[src/rtl/wash_cycle_ctrl_if.sv]
// Signal bundle between the setup/display logic and the wash-cycle sequencer.
interface wash_cycle_ctrl_if;
  // Requests from setup and user controls
  logic        start;
  logic [1:0]  mode;
  logic [4:0]  weight;
  logic [11:0] bal;
  logic        lid_open;
  logic        pause;
  logic        abort;
  logic        ack;
  // Status towards display and status LEDs
  logic [2:0]  phase;
  logic        busy;
  logic [7:0]  remain_s;
  logic [7:0]  fee;
  logic [11:0] bal_out;
  logic [1:0]  err_code;
  logic        done;
  logic        lock;
  logic        motor_on;

  modport master (
    output start, mode, weight, bal, lid_open, pause, abort, ack,
    input  phase, busy, remain_s, fee, bal_out, err_code, done, lock, motor_on
  );

  modport slave (
    input  start, mode, weight, bal, lid_open, pause, abort, ack,
    output phase, busy, remain_s, fee, bal_out, err_code, done, lock, motor_on
  );
endinterface

[src/rtl/wash_cycle_ctrl.sv]
// Washing-machine run sequencer: validates and charges a run, then steps the
// drum through wash/rinse/spin on a one-second tick with pause and lid interlock.
module wash_cycle_ctrl #(
  parameter int unsigned TICK_DIV = 100_000_000
) (
  input logic               clk,
  input logic               rst,
  wash_cycle_ctrl_if.slave  bus
);

  localparam int unsigned CntW = (TICK_DIV > 1) ? $clog2(TICK_DIV) : 1;
  localparam logic [CntW-1:0] TickMax = CntW'(TICK_DIV - 1);

  typedef enum logic [2:0] {
    StIdle  = 3'd0,
    StWash  = 3'd1,
    StRinse = 3'd2,
    StSpin  = 3'd3,
    StPause = 3'd4,
    StDone  = 3'd5,
    StErr   = 3'd6
  } state_e;

  state_e          state_q, state_d;
  state_e          held_q, held_d;     // phase to return to from PAUSE
  logic [7:0]      remain_q, remain_d;
  logic [CntW-1:0] cnt_q, cnt_d;
  logic [7:0]      fee_q, fee_d;
  logic [11:0]     bal_q, bal_d;
  logic [1:0]      err_q, err_d;
  logic [1:0]      mode_q, mode_d;     // mode of the run in progress
  logic            busy_q, busy_d;
  logic            done_q, done_d;
  logic            motor_q, motor_d;

  function automatic logic [7:0] wash_dur(input logic [1:0] m, input logic [4:0] w);
    logic [7:0] half;
    half = {4'b0, w[4:1]};
    case (m)
      2'd0:    wash_dur = 8'd5 + half;
      2'd1:    wash_dur = 8'd10 + half;
      2'd2:    wash_dur = 8'd15 + half;
      default: wash_dur = 8'd0;
    endcase
  endfunction

  function automatic logic [7:0] rinse_dur(input logic [1:0] m);
    case (m)
      2'd0:    rinse_dur = 8'd3;
      2'd1:    rinse_dur = 8'd6;
      2'd2:    rinse_dur = 8'd9;
      default: rinse_dur = 8'd0;
    endcase
  endfunction

  function automatic logic [7:0] spin_dur(input logic [1:0] m);
    case (m)
      2'd0:    spin_dur = 8'd2;
      2'd1:    spin_dur = 8'd4;
      default: spin_dur = 8'd6;
    endcase
  endfunction

  function automatic logic [7:0] unit_price(input logic [1:0] m);
    case (m)
      2'd0:    unit_price = 8'd2;
      2'd1:    unit_price = 8'd3;
      2'd2:    unit_price = 8'd4;
      default: unit_price = 8'd1;
    endcase
  endfunction

  logic [7:0] fee_calc;
  logic [7:0] wash_len;
  logic       running;
  logic       tick;
  logic       weight_bad;
  logic       bal_short;

  // Start-time evaluation of the requested run
  always_comb begin
    fee_calc   = unit_price(bus.mode) * {3'b0, bus.weight};
    wash_len   = wash_dur(bus.mode, bus.weight);
    weight_bad = (bus.weight == 5'd0) || (bus.weight > 5'd20);
    bal_short  = $signed(bus.bal) < $signed({4'b0, fee_calc});
    running    = (state_q == StWash) || (state_q == StRinse) || (state_q == StSpin);
    tick       = running && (cnt_q == TickMax);
  end

  // State and datapath registers
  always_ff @(posedge clk) begin
    if (!rst) begin
      state_q  <= StIdle;
      held_q   <= StIdle;
      remain_q <= '0;
      cnt_q    <= '0;
      fee_q    <= '0;
      bal_q    <= '0;
      err_q    <= '0;
      mode_q   <= '0;
      busy_q   <= 1'b0;
      done_q   <= 1'b0;
      motor_q  <= 1'b0;
    end else begin
      state_q  <= state_d;
      held_q   <= held_d;
      remain_q <= remain_d;
      cnt_q    <= cnt_d;
      fee_q    <= fee_d;
      bal_q    <= bal_d;
      err_q    <= err_d;
      mode_q   <= mode_d;
      busy_q   <= busy_d;
      done_q   <= done_d;
      motor_q  <= motor_d;
    end
  end

  // Next-state: start checks, phase sequencing, pause/lid/abort handling
  always_comb begin
    state_d  = state_q;
    held_d   = held_q;
    remain_d = remain_q;
    cnt_d    = cnt_q;
    fee_d    = fee_q;
    bal_d    = bal_q;
    err_d    = err_q;
    mode_d   = mode_q;

    case (state_q)
      StIdle: begin
        if (bus.start) begin
          if (bus.lid_open) begin
            state_d = StErr;
            err_d   = 2'd2;
          end else if (weight_bad) begin
            state_d = StErr;
            err_d   = 2'd3;
          end else if (bal_short) begin
            state_d = StErr;
            err_d   = 2'd1;
          end else begin
            fee_d  = fee_calc;
            bal_d  = bus.bal - {4'b0, fee_calc};
            err_d  = 2'd0;
            mode_d = bus.mode;
            cnt_d  = '0;
            // Zero-length phases are skipped; spin is never zero.
            if (wash_len != 8'd0) begin
              state_d  = StWash;
              remain_d = wash_len;
            end else if (rinse_dur(bus.mode) != 8'd0) begin
              state_d  = StRinse;
              remain_d = rinse_dur(bus.mode);
            end else begin
              state_d  = StSpin;
              remain_d = spin_dur(bus.mode);
            end
          end
        end
      end

      StWash, StRinse, StSpin: begin
        if (bus.abort) begin
          state_d  = StIdle;
          remain_d = '0;
          cnt_d    = '0;
        end else if (bus.lid_open || bus.pause) begin
          state_d = StPause;
          held_d  = state_q;
          // A tick coinciding with pause is discarded; the second restarts.
          if (tick) cnt_d = '0;
        end else if (tick) begin
          cnt_d = '0;
          if (remain_q > 8'd1) begin
            remain_d = remain_q - 8'd1;
          end else begin
            case (state_q)
              StWash: begin
                if (rinse_dur(mode_q) != 8'd0) begin
                  state_d  = StRinse;
                  remain_d = rinse_dur(mode_q);
                end else begin
                  state_d  = StSpin;
                  remain_d = spin_dur(mode_q);
                end
              end
              StRinse: begin
                state_d  = StSpin;
                remain_d = spin_dur(mode_q);
              end
              default: begin
                state_d  = StDone;
                remain_d = '0;
              end
            endcase
          end
        end else begin
          cnt_d = cnt_q + 1'b1;
        end
      end

      StPause: begin
        if (bus.abort) begin
          state_d  = StIdle;
          remain_d = '0;
          cnt_d    = '0;
        end else if (bus.pause && !bus.lid_open) begin
          state_d = held_q;
        end
      end

      StDone, StErr: begin
        if (bus.ack) state_d = StIdle;
      end

      default: state_d = StIdle;
    endcase
  end

  // Status flags decoded from the next state so they register alongside it
  always_comb begin
    busy_d  = (state_d == StWash) || (state_d == StRinse) ||
              (state_d == StSpin) || (state_d == StPause);
    motor_d = (state_d == StWash) || (state_d == StRinse) || (state_d == StSpin);
    done_d  = (state_d == StDone);
  end

  assign bus.phase    = state_q;
  assign bus.busy     = busy_q;
  assign bus.remain_s = remain_q;
  assign bus.fee      = fee_q;
  assign bus.bal_out  = bal_q;
  assign bus.err_code = err_q;
  assign bus.done     = done_q;
  assign bus.lock     = busy_q;
  assign bus.motor_on = motor_q;

endmodule

[src/flat_wrapper.sv]
// flat-port wrapper written by rule: the top's interface ports become plain ports
module wash_cycle_ctrl_flat 
#(
  parameter int unsigned TICK_DIV = 100_000_000
)
  (clk, rst, bus_start, bus_mode, bus_weight, bus_bal, bus_lid_open, bus_pause, bus_abort, bus_ack, bus_phase, bus_busy, bus_remain_s, bus_fee, bus_bal_out, bus_err_code, bus_done, bus_lock, bus_motor_on);
  wash_cycle_ctrl_if bus_i ();
  input logic clk;
  input logic rst;
  input wire logic [$bits(bus_i.start)-1:0] bus_start;
  input wire logic [$bits(bus_i.mode)-1:0] bus_mode;
  input wire logic [$bits(bus_i.weight)-1:0] bus_weight;
  input wire logic [$bits(bus_i.bal)-1:0] bus_bal;
  input wire logic [$bits(bus_i.lid_open)-1:0] bus_lid_open;
  input wire logic [$bits(bus_i.pause)-1:0] bus_pause;
  input wire logic [$bits(bus_i.abort)-1:0] bus_abort;
  input wire logic [$bits(bus_i.ack)-1:0] bus_ack;
  output wire logic [$bits(bus_i.phase)-1:0] bus_phase;
  output wire logic [$bits(bus_i.busy)-1:0] bus_busy;
  output wire logic [$bits(bus_i.remain_s)-1:0] bus_remain_s;
  output wire logic [$bits(bus_i.fee)-1:0] bus_fee;
  output wire logic [$bits(bus_i.bal_out)-1:0] bus_bal_out;
  output wire logic [$bits(bus_i.err_code)-1:0] bus_err_code;
  output wire logic [$bits(bus_i.done)-1:0] bus_done;
  output wire logic [$bits(bus_i.lock)-1:0] bus_lock;
  output wire logic [$bits(bus_i.motor_on)-1:0] bus_motor_on;
  assign bus_i.start = bus_start;
  assign bus_i.mode = bus_mode;
  assign bus_i.weight = bus_weight;
  assign bus_i.bal = bus_bal;
  assign bus_i.lid_open = bus_lid_open;
  assign bus_i.pause = bus_pause;
  assign bus_i.abort = bus_abort;
  assign bus_i.ack = bus_ack;
  assign bus_phase = bus_i.phase;
  assign bus_busy = bus_i.busy;
  assign bus_remain_s = bus_i.remain_s;
  assign bus_fee = bus_i.fee;
  assign bus_bal_out = bus_i.bal_out;
  assign bus_err_code = bus_i.err_code;
  assign bus_done = bus_i.done;
  assign bus_lock = bus_i.lock;
  assign bus_motor_on = bus_i.motor_on;
  wash_cycle_ctrl #(.TICK_DIV(TICK_DIV)) u_core (.clk(clk), .rst(rst), .bus(bus_i));
endmodule
[config.mk]
export PLATFORM = ihp-sg13g2
export DESIGN_NAME = wash_cycle_ctrl_flat
export DESIGN_NICKNAME = d
export VERILOG_FILES = /design/src/rtl/wash_cycle_ctrl_if.sv /design/src/rtl/wash_cycle_ctrl.sv /design/src/flat_wrapper.sv
export SDC_FILE = /design/constraint.sdc
export NUM_CORES = 1
export LEC_CHECK = 0
export ABC_CLOCK_PERIOD_IN_PS = 2050
export BUFFER_PORTS_ARGS = -buffer_cell sg13g2_buf_2
export CORE_UTILIZATION = 59
export CTS_CLUSTER_DIAMETER = 100
export DETAILED_ROUTE_END_ITERATION = 8
export HOLD_SLACK_MARGIN = 0.03
export PLACE_DENSITY = 0.9
export SKIP_CTS_REPAIR_TIMING = 1
export SYNTH_ARGS = -nofsm -noshare
export SYNTH_HDL_FRONTEND = slang
export SYNTH_SLANG_ARGS = --single-unit
export TNS_END_PERCENT = 50
[constraint.sdc]
create_clock -name clk -period 2.05 [get_ports clk]
set_clock_uncertainty 0.2 [all_clocks]
set_input_delay 0.1025 -clock clk [delete_from_list [all_inputs] [get_ports clk]]
set_output_delay 0.1025 -clock clk [all_outputs]
set_load 0.005 [all_outputs]
* Yosys cells after proc, flatten, opt, wreduce, memory -nomap -nowiden
Cells that the tools add are included.
** Operators by class
- Add/sub/neg operators :: 6
- Multipliers :: 1
- Magnitude comparators :: 3
- Equal/unequal tests :: 24
- Mux-type cells :: 61
- Bitwise operators :: 4
- Reduce and logical (&&, ||, !) cells :: 25
** Operators with widths (number)
- 2-to-1 mux 27 bit :: 9
- 2-to-1 mux 8 bit :: 24
- one-hot mux 27 bit (3 select lines) :: 1
- one-hot mux 8 bit (3 select lines) :: 2
- 2-to-1 mux 3 bit :: 12
- adder 27 x 1 -> 27 bit (second input constant) :: 1
- == test 27 bit (second input constant) :: 1
- one-hot mux 4 bit (3 select lines) :: 2
- nonzero test 8 bit :: 3
- one-hot mux 3 bit (2 select lines) :: 3
- one-hot mux 8 bit (2 select lines) :: 1
- == test 3 bit (second input constant) :: 5
- == test 3 x 2 -> 1 bit (second input constant) :: 4
- less-than comparator 12 x 9 -> 1 bit :: 1
- one-hot mux 3 bit (4 select lines) :: 1
- subtractor 12 x 8 -> 12 bit :: 1
- adder 4 x 4 -> 5 bit (first input constant) :: 2
- inequality test 2 bit (second input constant) :: 5
- one-hot mux 3 bit (3 select lines) :: 1
- greater-than comparator 8 x 1 -> 1 bit (second input constant) :: 1
- multiplier 3 x 5 -> 8 bit :: 1
- AND reduction 8 bit :: 1
- subtractor 8 x 1 -> 8 bit (second input constant) :: 1
- logical OR 1 bit :: 7
- 23 further kinds :: 34
** Word-level totals
- Bits in registers :: 68
- Input port bits :: 26
- Output and inout port bits :: 37
- Word-level logic and storage cells :: 135

* Longest topological paths before layout
Gate-level depths: netlist of run 1.
- Depth in word-level cells :: 21
- Mapped depth :: 16
- Depth with buffers taken out :: 10

* Worst setup path before layout of run 1
OpenSTA, ideal clock, no wires.
- Path type :: in2reg
- Start :: in bus_weight[2]
- End :: reg u_core.remain_q[3], in the netlist u_core.bus.remain_s[3]
- Setup time :: 126 ps
- Arrival time :: 1572 ps
- Data required time :: 1724 ps
- Slack :: 152 ps
- Stages on the path :: 13
- Buffers on the path :: 4
- Path through :: buf_8 -> buf_4 -> a221oi_1 -> a21o_1 -> mux2_2 -> buf_8 -> nor4_1 -> nor4_2 -> nand3_1 -> a221oi_1 -> buf_2 -> nand2b_1 -> a21oi_1
** On the way
- Cells in the longest elaborated chain, start to end :: 9
- Elaborated cells between the ends (all ways) :: 19
- Classes of those cells :: add/sub (3); mul (1); order compare (2); eq/ne (2); mux (7); reduce/logical (4)
** RTL lines
- from (decl) :: line flat_wrapper.sv:12 : input wire logic [$bits(bus_i.weight)-1:0] bus_weight;
- branches (longest 9 deep; another with less-than comparator 12 x 9 -> 1 bit)
- to (signal assigned) :: line wash_cycle_ctrl.sv:107 : remain_q <= remain_d;
- to (decl) :: line wash_cycle_ctrl.sv:26 : logic [7:0] remain_q, remain_d;
Parallel ways; which one is timed is not known. The select of a mux whose other input is x is not followed.
A chain may end at the register's enable or synchronous reset.

* Worst setup path after layout of run 1
- Start :: in bus_bal[1]
- End :: reg u_core.remain_q[6], in the netlist u_core.bus.remain_s[6]
** On the way
- Cells in the longest elaborated chain, start to end :: 3
** RTL lines
- from (decl) :: line flat_wrapper.sv:13 : input wire logic [$bits(bus_i.bal)-1:0] bus_bal;
- less-than comparator 12 x 9 -> 1 bit :: line wash_cycle_ctrl.sv:85 : bal_short = $signed(bus.bal) < $signed({4'b0, fee_calc});
- inequality test 2 bit (no line)
- AND reduction 8 bit (no line)
Every way passes these cells.

==> results.txt, run 1 <==
FP Rows - 31
GP Congestion - 0.527
Reg clk slew, reported paths - 30 ps
Total track usage - 11.1%
I/O pins - 63
Max-fanout violation count - 1
DP HPWL - 15.3 mm
Switching Share - 22.7%
Post-Syn Instances - 627
CP Class - primary input to register
HP Start - bus_weight[0]
PwrDens - 327 nW/um^2
Metal3 WL - 8.05 mm
FMAX - 505 MHz
# setup viols final - 0
Final hold vios - 0
Initial antenna violation count - 0
Initial Util - 60.9%
Reg2reg start - u_core.cnt_q[0]
Pre-Repair DR Iteration Count - 5
Mean area per synthesized cell - 13.7 um^2
Internal - 2710 uW
Synth top area share - 38.3%
Max_cap viols - 0
Mapped Area - 8560 um^2
DRT Wirelength - 20.0 mm
Buf/Inv on CP - 4
Failing checks - fanout limit
Slew Limit Fails - 0
Clock share of power - 28.7%
Drt drc - 0
Critical path peak fanout - 8
Slew margin rel. - 89.7%
Crit-path slowest cell - dlygate4sd3_1
Post-route ant nets - 0
Pwr Total - 3500 uW
Cell taking the most area after synthesis - dfrbpq_1
Number of global-route vias before repair - 4863
P_leak - 0.277 uW
Least-Margin Pin Slew - 259 ps
Period Utilization, post-route - 96.5%
Die H - 155 um
Diode count - 0
Comb pwr share - 18.1%
Peak VDD IR - 0.00478 V
Hold EP - u_core.bus.fee[1]
Sequential share of the synthesized area - 38.3%
Share of cells above drive strength 1 - 13.1%
Number of H-tree levels - 4
Vias - 5403
Reg2Reg Depth - 10
Hold Path Class - primary input to register
CP Capture Type - register
Die area - 24200 um^2
Wire length on Metal4 - 1.93 mm
# nets final - 869
Port bufs - 61
Global-route wire length before repair - 30.9 mm
Routed len/inst - 23.4 um
Reg power frac - 53.2%
Synth area leaders - dfrbpq_1, o21ai_1, a21oi_1, nor2_1, nor3_1
Reg2reg setup slack - 80 ps
FF-to-FF End - u_core.cnt_q[23]
CP cell instances - dlygate4sd3_1 > buf_2 > a21oi_1 > a221oi_1 > o21ai_1 > a21oi_2 > nand3b_1 > nand3_1 > a221oi_1 > buf_1 > buf_1 > a21oi_1
Initial DRC Count - 537
Synth warnings - 1
Pin count of the biggest net entering global routing - 17
WHS Path Cells - 5
Cell family with most CP delay - compound AO/OA/AOI/OAI gates
CP startpoint kind - primary input
Worst skew pair latency - 340 ps
Critical Path RT - 2060 ps
Switch Pwr - 795 uW
Status - finished, violations left
Most frequent cells in the layout - o21ai_1, buf_1, a21oi_1, buf_2
Total negative setup slack - 0 ps
Grt total ovfl - 0
Clk root buf - buf_4
Synth cell types - 37
Post-layout util - 76.2%
Tap cells - 0
Synth Register Bits - 67
Vias per cell - 6.33
Crit path time final - 1980 ps
Die W - 155 um
Num Clock Sinks - 67
CTS Buf Count - 17
CTS tree - built
Metal2 wire length - 9.99 mm
Core area - 14100 um^2
CP arrival - 1990 ps
Area grow syn2layout - 25.1%
Clock Path Buffers - 2
Slowest cell delay on critical path - 360 ps
==> synth_stat cells, drive strengths merged <==
| cell type | instances |
|---|---|
| or2 | 8 |
| a221oi | 12 |
| nand3 | 14 |
| mux2 | 5 |
| or4 | 2 |
| nand3b | 8 |
| nand2 | 50 |
| and4 | 1 |
| nor3 | 44 |
| and2 | 20 |
| xor2 | 6 |
| buf | 43 |
| inv | 27 |
| tielo | 1 |
| a21oi | 79 |
| nor2b | 12 |
| xnor2 | 16 |
| tiehi | 1 |
| nand2b | 24 |
| dfrbpq | 67 |
| and3 | 6 |
| a21o | 8 |
| nor2 | 65 |
| nor4 | 10 |
| nand4 | 9 |
| o21ai | 79 |
| a22oi | 10 |
==> layer usage <==
| layer | part of all wire [%] | GRT usage, % | up-vias |
|---|---|---|---|
| Metal5 | 0.14 | 0 | - |
| Metal2 | 50 | 29.8 | 2439 |
| Metal3 | 40 | 15.6 | 352 |
| Metal1 | - | - | 2608 |
| Metal4 | 9.6 | 0.719 | 4 |
==> worst min-delay path: cells and delay by family <==
kind / cells / cell delay (ps)
xor+xnor: 1 / 80
buf+inv: 1 / 100
simple gates: 3 / 270
==> cell type report <==
cell class / instances / area (um^2)
clock buffers: 17 / 392
clock inverters: 13 / 70.8
fillers: 614 / 3350
inverters: 27 / 154
multi-input cells: 488 / 4680
flip-flops and latches: 67 / 3280
tie cells: 68 / 494
repair buffers: 174 / 1630
==> power by group through the flow <==
stage	sequential (uW)	clock (uW)	combinational, uW
after floorplan	1870	0	400
after global placement	1880	0	565
after detailed placement	1880	0	586
after CTS	1860	1020	591
after global routing	1870	1080	699
final	1860	1010	633
==> cell families after synthesis <==
family                    Yosys count  share of synthesized area, %
xor gates and xnor gates           22                          3.73
DFF                                67                          38.3
buffers and inverters              70                          7.08
and+or+nand+nor                   273                          28.2
AOI/OAI and AO/OA                 188                          21.4
muxes                               5                          1.08
other                               2                         0.170
==> state kept, by name, indices dropped and copies added, names as in the netlist <==
register / cells
u_core.bus.bal_out: 12
u_core.bus.busy: 1
u_core.bus.done: 1
u_core.bus.err_code: 2
u_core.bus.fee: 7
u_core.bus.motor_on: 1
u_core.bus.phase: 3
u_core.bus.remain_s: 8
u_core.cnt_q: 27
u_core.held_q: 3
u_core.mode_q: 2
==> metrics by stage <==
stage          worst slack (ps)  cells  hold slack, ps  cell area, um^2
2_1_floorplan               152    693            13.9             9040
3_3_place_gp               32.8    799            66.1             9840
3_5_place_dp              -76.3    799            74.8             9840
4_1_cts                    10.0    829            -250            10300
5_1_grt                   -51.6    854            48.0            10700
6_report                   71.4    854            50.8            10700
==> worst max path at each step <==
stage / from / cells past startpoint / end / slack, ps
6_report: bus_bal[1] / 12 / u_core.bus.remain_s[6] / 70
5_1_grt: bus_bal[1] / 12 / u_core.bus.remain_s[6] / -50
4_1_cts: u_core.cnt_q[0] / 10 / u_core.cnt_q[23] / 10
3_5_place_dp: bus_weight[2] / 13 / u_core.bus.remain_s[6] / -80
3_3_place_gp: bus_weight[2] / 13 / u_core.bus.remain_s[6] / 30
2_1_floorplan: bus_weight[2] / 13 / u_core.bus.remain_s[3] / 150
Note: power is estimated with default switching activity, not from simulation.
==> inputs of run 2 (changes only) <==
--- a/config.mk
+++ b/config.mk
@@ -5,13 +5,13 @@
 export SDC_FILE = /design/constraint.sdc
 export NUM_CORES = 1
 export LEC_CHECK = 0
-export ABC_CLOCK_PERIOD_IN_PS = 2050
+export ABC_CLOCK_PERIOD_IN_PS = 2340
 export BUFFER_PORTS_ARGS = -buffer_cell sg13g2_buf_2
-export CORE_UTILIZATION = 59
+export CORE_UTILIZATION = 50
 export CTS_CLUSTER_DIAMETER = 100
 export DETAILED_ROUTE_END_ITERATION = 8
 export HOLD_SLACK_MARGIN = 0.03
-export PLACE_DENSITY = 0.9
+export PLACE_DENSITY = 0.79
 export SKIP_CTS_REPAIR_TIMING = 1
 export SYNTH_ARGS = -nofsm -noshare
 export SYNTH_HDL_FRONTEND = slang
==> constraint.sdc (replaced) <==
create_clock -name clk -period 2.34 [get_ports clk]
set_clock_uncertainty 0.2 [all_clocks]
set_input_delay 0.117 -clock clk [delete_from_list [all_inputs] [get_ports clk]]
set_output_delay 0.117 -clock clk [all_outputs]
set_load 0.005 [all_outputs]
==> results.txt, run 2 (synthesis results as in run 1) <==
Total negative setup slack - 0 ps (unchanged)
Reg2Reg Depth - 10 (unchanged)
Vias per cell - 6.07 (was 6.33)
Period Utilization, post-route - 93.5%
FMAX - 457 MHz
Commonest non-fill, non-tap cell in the layout - o21ai_1
Total track usage - 8.97% (was 11.1%)
Slowest cell delay on critical path - 260 ps (was 360 ps)
Buf/Inv on CP - 0 (was 4)
Hold Path Class - primary input to register (unchanged)
Critical path peak fanout - 6 (was 8)
Global-route wire length before repair - 29.4 mm (was 30.9 mm)
Clock Path Buffers - 2 (unchanged)
Pre-Repair DR Iteration Count - 4 (was 5)
CP cell instances - nand3_1 > nor3_2 > and4_1 > and3_1 > nand4_1 > nor2_1 > nand2_1 > nor2_1 > nand3b_1 > a21oi_1 (was dlygate4sd3_1 > buf_2 > a21oi_1 > a221oi_1 > o21ai_1 > a21oi_2 > nand3b_1 > nand3_1 > a221oi_1 > buf_1 > buf_1 > a21oi_1)
CP Class - register to register (was primary input to register)
DP HPWL - 14.4 mm (was 15.3 mm)
Post-layout util - 61.9% (was 76.2%)
Critical Path RT - 2350 ps (was 2060 ps)
Worst skew pair latency - 330 ps (was 340 ps)
Tap cells - 0 (unchanged)
CP Depth - 10 (was 12)
Num Clock Sinks - 67 (unchanged)
WHS Path Cells - 5 (unchanged)
Unrepaired setup endpoints after global routing - no
Clk root buf - buf_4 (unchanged)
I/O pins - 63 (unchanged)
HP Start - bus_weight[0] (unchanged)
Max_cap viols - 0 (unchanged)
CP most frequent cell - nor2_1
P_leak - 0.445 uW (was 0.277 uW)
Die W - 166 um (was 155 um)
Reg2reg setup slack - 150 ps (was 80 ps)
Least-Margin Pin Slew - 302 ps (was 259 ps)
Reg2reg start - u_core.cnt_q[4] (was u_core.cnt_q[0])
CTS tree - built (unchanged)
# setup viols final - 0 (unchanged)
Crit-path slowest cell - and4_1 (was dlygate4sd3_1)
Crit path time final - 2190 ps
Routed len/inst - 22.7 um (was 23.4 um)
Fill count - 939 (was 614)
Hold EP - u_core.bus.fee[1] (unchanged)
Cell family with most CP delay - simple AND/OR/NAND/NOR gates (was compound AO/OA/AOI/OAI gates)
Slew margin rel. - 88.0% (was 89.7%)
Diode count - 0 (unchanged)
CP startpoint kind - register (was primary input)
Wire length on Metal4 - 871 um (was 1.93 mm)
Post-route ant nets - 0 (unchanged)
# nets final - 832 (was 869)
CP arrival - 2200 ps (was 1990 ps)
Vias - 4958 (was 5403)
Slew Limit Fails - 0 (unchanged)
Die area - 27500 um^2 (was 24200 um^2)
Pwr Total - 3050 uW (was 3500 uW)
Max-fanout violation count - 1 (unchanged)
Die H - 166 um (was 155 um)
Initial Util - 51.0% (was 60.9%)
CTS Buf Count - 17 (unchanged)
FP Rows - 34 (was 31)
Final hold vios - 0 (unchanged)
Reg clk slew, reported paths - 30 ps (about the same)
Status - finished, violations left (unchanged)
Metal3 WL - 8.12 mm (was 8.05 mm)
Metal2 wire length - 9.51 mm (was 9.99 mm)
Dpl cell area - 9530 um^2 (was 9840 um^2)
Top reg by flops - u_core.cnt_q (unchanged)
PwrDens - 293 nW/um^2 (was 327 nW/um^2)
Failing checks - fanout limit (unchanged)
Grt total ovfl - 0 (unchanged)
Port bufs - 61 (unchanged)
DRT Wirelength - 18.5 mm (was 20.0 mm)
Initial DRC Count - 371 (was 537)
Number of H-tree levels - 4 (unchanged)
Core area - 16800 um^2 (was 14100 um^2)
Area grow syn2layout - 21.4% (was 25.1%)
Peak VDD IR - 0.00302 V (was 0.00478 V)
Share of cells above drive strength 1 - 12.2% (was 13.1%)
Most frequent cells in the layout - o21ai_1, a21oi_1, buf_2, dfrbpq_1, tiehi (was o21ai_1, buf_1, a21oi_1, buf_2)
CP Capture Type - register (unchanged)
Initial antenna violation count - 0 (unchanged)
GP Congestion - 0.526 (was 0.527)
Drt drc - 0 (unchanged)
Max reg flops - 27 (unchanged)
Number of global-route vias before repair - 4766 (was 4863)
FF-to-FF End - u_core.cnt_q[24] (was u_core.cnt_q[23])
Final instance area - 10400 um^2 (was 10700 um^2)
Pin count of the biggest net entering global routing - 17 (unchanged)
[run 2: cell count changes in the layout (fill, tap and decap cells not counted), sizes merged]
cell | before | now
buf | 171 | 130
dlygate4sd3 | 20 | 24
[run 2: worst max path at each step]
stage	slack, ps	start	end
final	150	u_core.cnt_q[4]	u_core.cnt_q[24]
after global routing	4	u_core.cnt_q[4]	u_core.cnt_q[24]
after CTS	170	u_core.cnt_q[4]	u_core.cnt_q[24]
after detailed placement	-10	bus_mode[0]	u_core.bus.remain_s[3]
after global placement	70	bus_mode[0]	u_core.bus.remain_s[3]
after floorplan	430	bus_weight[2]	u_core.bus.remain_s[3]
[run 2: tightest hold or removal path, stage by stage]
cell	delay [ps]
buf_2	80
nor2b_2	100
xnor2_1	70
nor3_1	50
nor3_1	80
[run 2: where the power goes]
part	internal [uW]	switching (uW)	total, uW
sequential	1610	25.3	1630
clock	532	351	883
combinational	224	307	532
[run 2: final cells by class]
cell class	instances	area (um^2)	share of cell area, %
repair buffers	137	1330	12.8
flip-flops and latches	67	3280	31.6
clock inverters	13	70.8	0.681
multi-input cells	488	4670	44.9
clock buffers	17	392	3.77
inverters	27	154	1.48
tie cells	68	494	4.75
[run 2: layer usage]
layer,GRT usage (%),vias up,part of all wire (%)
Metal1,-,2534,-
Metal4,0,4,4.7
Metal5,0,-,0.13
Metal3,13.9,194,44
Metal2,23.0,2226,51
[run 2: per-stage QoR]
step / hold slack [ps] / std cells / worst slack [ps]
2_1_floorplan: 28.4 / 693 / 427
3_3_place_gp: 67.8 / 763 / 73.1
3_5_place_dp: 75.1 / 763 / -12.9
4_1_cts: -229 / 793 / 170
5_1_grt: 58.1 / 817 / 4.13
6_report: 35.0 / 817 / 152
==> inputs of run 3 (changes only) <==
--- a/config.mk
+++ b/config.mk
@@ -11,7 +11,7 @@
 export CTS_CLUSTER_DIAMETER = 100
 export DETAILED_ROUTE_END_ITERATION = 8
 export HOLD_SLACK_MARGIN = 0.03
-export PLACE_DENSITY = 0.79
+export PLACE_DENSITY_LB_ADDON = 0.08
 export SKIP_CTS_REPAIR_TIMING = 1
 export SYNTH_ARGS = -nofsm -noshare
 export SYNTH_HDL_FRONTEND = slang
==> results.txt, run 3 (synthesis results as in run 1) <==
Status - finished, violations left (unchanged)
Failing checks - fanout limit (unchanged)
GP Congestion - 0.502 (was 0.526)
FP Rows - 34 (unchanged)
Routed len/inst - 22.7 um (about the same)
Port bufs - 61 (unchanged)
Clock Path Buffers - 2 (unchanged)
Placed Cells - 771 (was 763)
Number of H-tree levels - 4 (unchanged)
Pin count of the biggest net entering global routing - 17 (unchanged)
FMAX - 454 MHz (was 457 MHz)
PwrDens - 292 nW/um^2 (was 293 nW/um^2)
Crit path time final - 2200 ps (was 2190 ps)
Final instance area - 10400 um^2 (about the same)
Initial DRC Count - 347 (was 371)
Wire length on Metal4 - 574 um (was 871 um)
Vias per cell - 5.95 (was 6.07)
CTS Buf Count - 17 (unchanged)
CP Capture Type - register (unchanged)
Total negative setup slack - 0 ps (unchanged)
Share of cells above drive strength 1 - 12.0% (was 12.2%)
CP Class - primary input to register (was register to register)
Top reg by flops - u_core.cnt_q (unchanged)
Global-route wire length before repair - 30.0 mm (was 29.4 mm)
Max-fanout violation count - 1 (unchanged)
Reg clk slew, reported paths - 30 ps (about the same)
Commonest non-fill, non-tap cell in the layout - o21ai_1 (unchanged)
Pwr Total - 3040 uW (was 3050 uW)
Hold Path Class - primary input to register (unchanged)
Period Utilization, post-route - 94.2% (was 93.5%)
I/O pins - 63 (unchanged)
Setup WS pre-CTS - 36.9 ps (was -12.9 ps)
CTS tree - built (unchanged)
Final Non-Filler Cells - 823 (was 817)
Core area - 16800 um^2 (unchanged)
Setup ws final - 135 ps (was 152 ps)
Peak VDD IR - 0.00385 V (was 0.00302 V)
Slew Limit Fails - 0 (unchanged)
Num Clock Sinks - 67 (unchanged)
# nets final - 838 (was 832)
Final hold vios - 0 (unchanged)
Max_cap viols - 0 (unchanged)
Area grow syn2layout - 21.6% (was 21.4%)
Tap cells - 0 (unchanged)
CP startpoint kind - primary input (was register)
Multi-input logic area - 4660 um^2 (was 4670 um^2)
Dpl cell area - 9590 um^2 (was 9530 um^2)
Drt drc - 0 (unchanged)
Most frequent cells in the layout - o21ai_1, a21oi_1, buf_2, dfrbpq_1, tiehi (unchanged)
Least-Margin Pin Slew - 297 ps (was 302 ps)
Die W - 166 um (unchanged)
Die area - 27500 um^2 (unchanged)
# setup viols final - 0 (unchanged)
Worst skew pair latency - 330 ps (about the same)
Post-route ant nets - 0 (unchanged)
Pre-Repair DR Iteration Count - 4 (unchanged)
Fill count - 955 (was 939)
Vias - 4895 (was 4958)
P_leak - 0.441 uW (was 0.445 uW)
Max reg flops - 27 (unchanged)
Total track usage - 9.18% (was 8.97%)
CP arrival - 2210 ps (was 2200 ps)
Die H - 166 um (unchanged)
Initial antenna violation count - 0 (unchanged)
Diode count - 0 (unchanged)
Metal3 WL - 8.60 mm (was 8.12 mm)
Metal2 wire length - 9.50 mm (was 9.51 mm)
Clk root buf - buf_4 (unchanged)
Number of global-route vias before repair - 4822 (was 4766)
Initial Util - 51.0% (unchanged)
DRT Wirelength - 18.7 mm (was 18.5 mm)
Grt total ovfl - 0 (unchanged)
Critical Path RT - 2340 ps (was 2350 ps)
Reg area - 3280 um^2 (unchanged)
Slew margin rel. - 88.2% (was 88.0%)
Critical path peak fanout - 4 (was 6)
DP HPWL - 14.6 mm (was 14.4 mm)
-- run 3: cell types whose count changed in the layout (fill, tap and decap cells not counted), sizes merged --
cell,delta
buf,+8
dlygate4sd3,-2
-- run 3: where the power goes --
group          internal [uW]  switching [uW]
Sequential              1610            24.0
Clock                    531             350
Combinational            218             308
Total                   2350             682
-- run 3: final cells by class --
| type | count | share of cell area (%) |
|---|---|---|
| multi-input cells | 488 | 44.8 |
| clock inverters | 13 | 0.680 |
| repair buffers | 143 | 13.1 |
| clock buffers | 17 | 3.76 |
| flip-flops and latches | 67 | 31.5 |
| inverters | 27 | 1.48 |
| tie cells | 68 | 4.74 |
-- run 3: path summary, 6_finish.rpt --
check / startpoint / endpoint / slack [ps] / cells past startpoint
max reg2reg: u_core.cnt_q[4] / u_core.cnt_q[24] / 200 / 10
min: bus_bal[3] / u_core.bus.bal_out[3] / 40 / 5
min reg2reg: u_core.held_q[2] / u_core.held_q[2] / 90 / 1
max: bus_bal[1] / u_core.bus.bal_out[9] / 140 / 13
-- run 3: stage by stage --
step | util, % | hold slack (ps)
after floorplan | - | 28.4
after global placement | 57.1 | 71.5
after detailed placement | 57.1 | 74.2
after CTS | 59.9 | -237
after global routing | 62.0 | 48.2
final | 62.0 | 35.6
-- run 3: metal layers --
| layer | vias up | share of wire (%) | track usage, % |
|---|---|---|---|
| Metal5 | - | 0 | 0 |
| Metal4 | 0 | 3.1 | 0.0657 |
| Metal3 | 104 | 46 | 14.9 |
| Metal2 | 2240 | 51 | 22.7 |
| Metal1 | 2551 | - | - |
-- run 3: critical path, stage by stage --
cell and delay, ps:
dlygate4sd3_1 360, buf_2 100, a21oi_1 80, a221oi_1 120, o21ai_1 190, a21oi_2 130, nand3b_1 140, buf_1 130
a21oi_1 150, nand2b_1 100, xor2_1 110, dlygate4sd3_1 390, a21oi_1 80
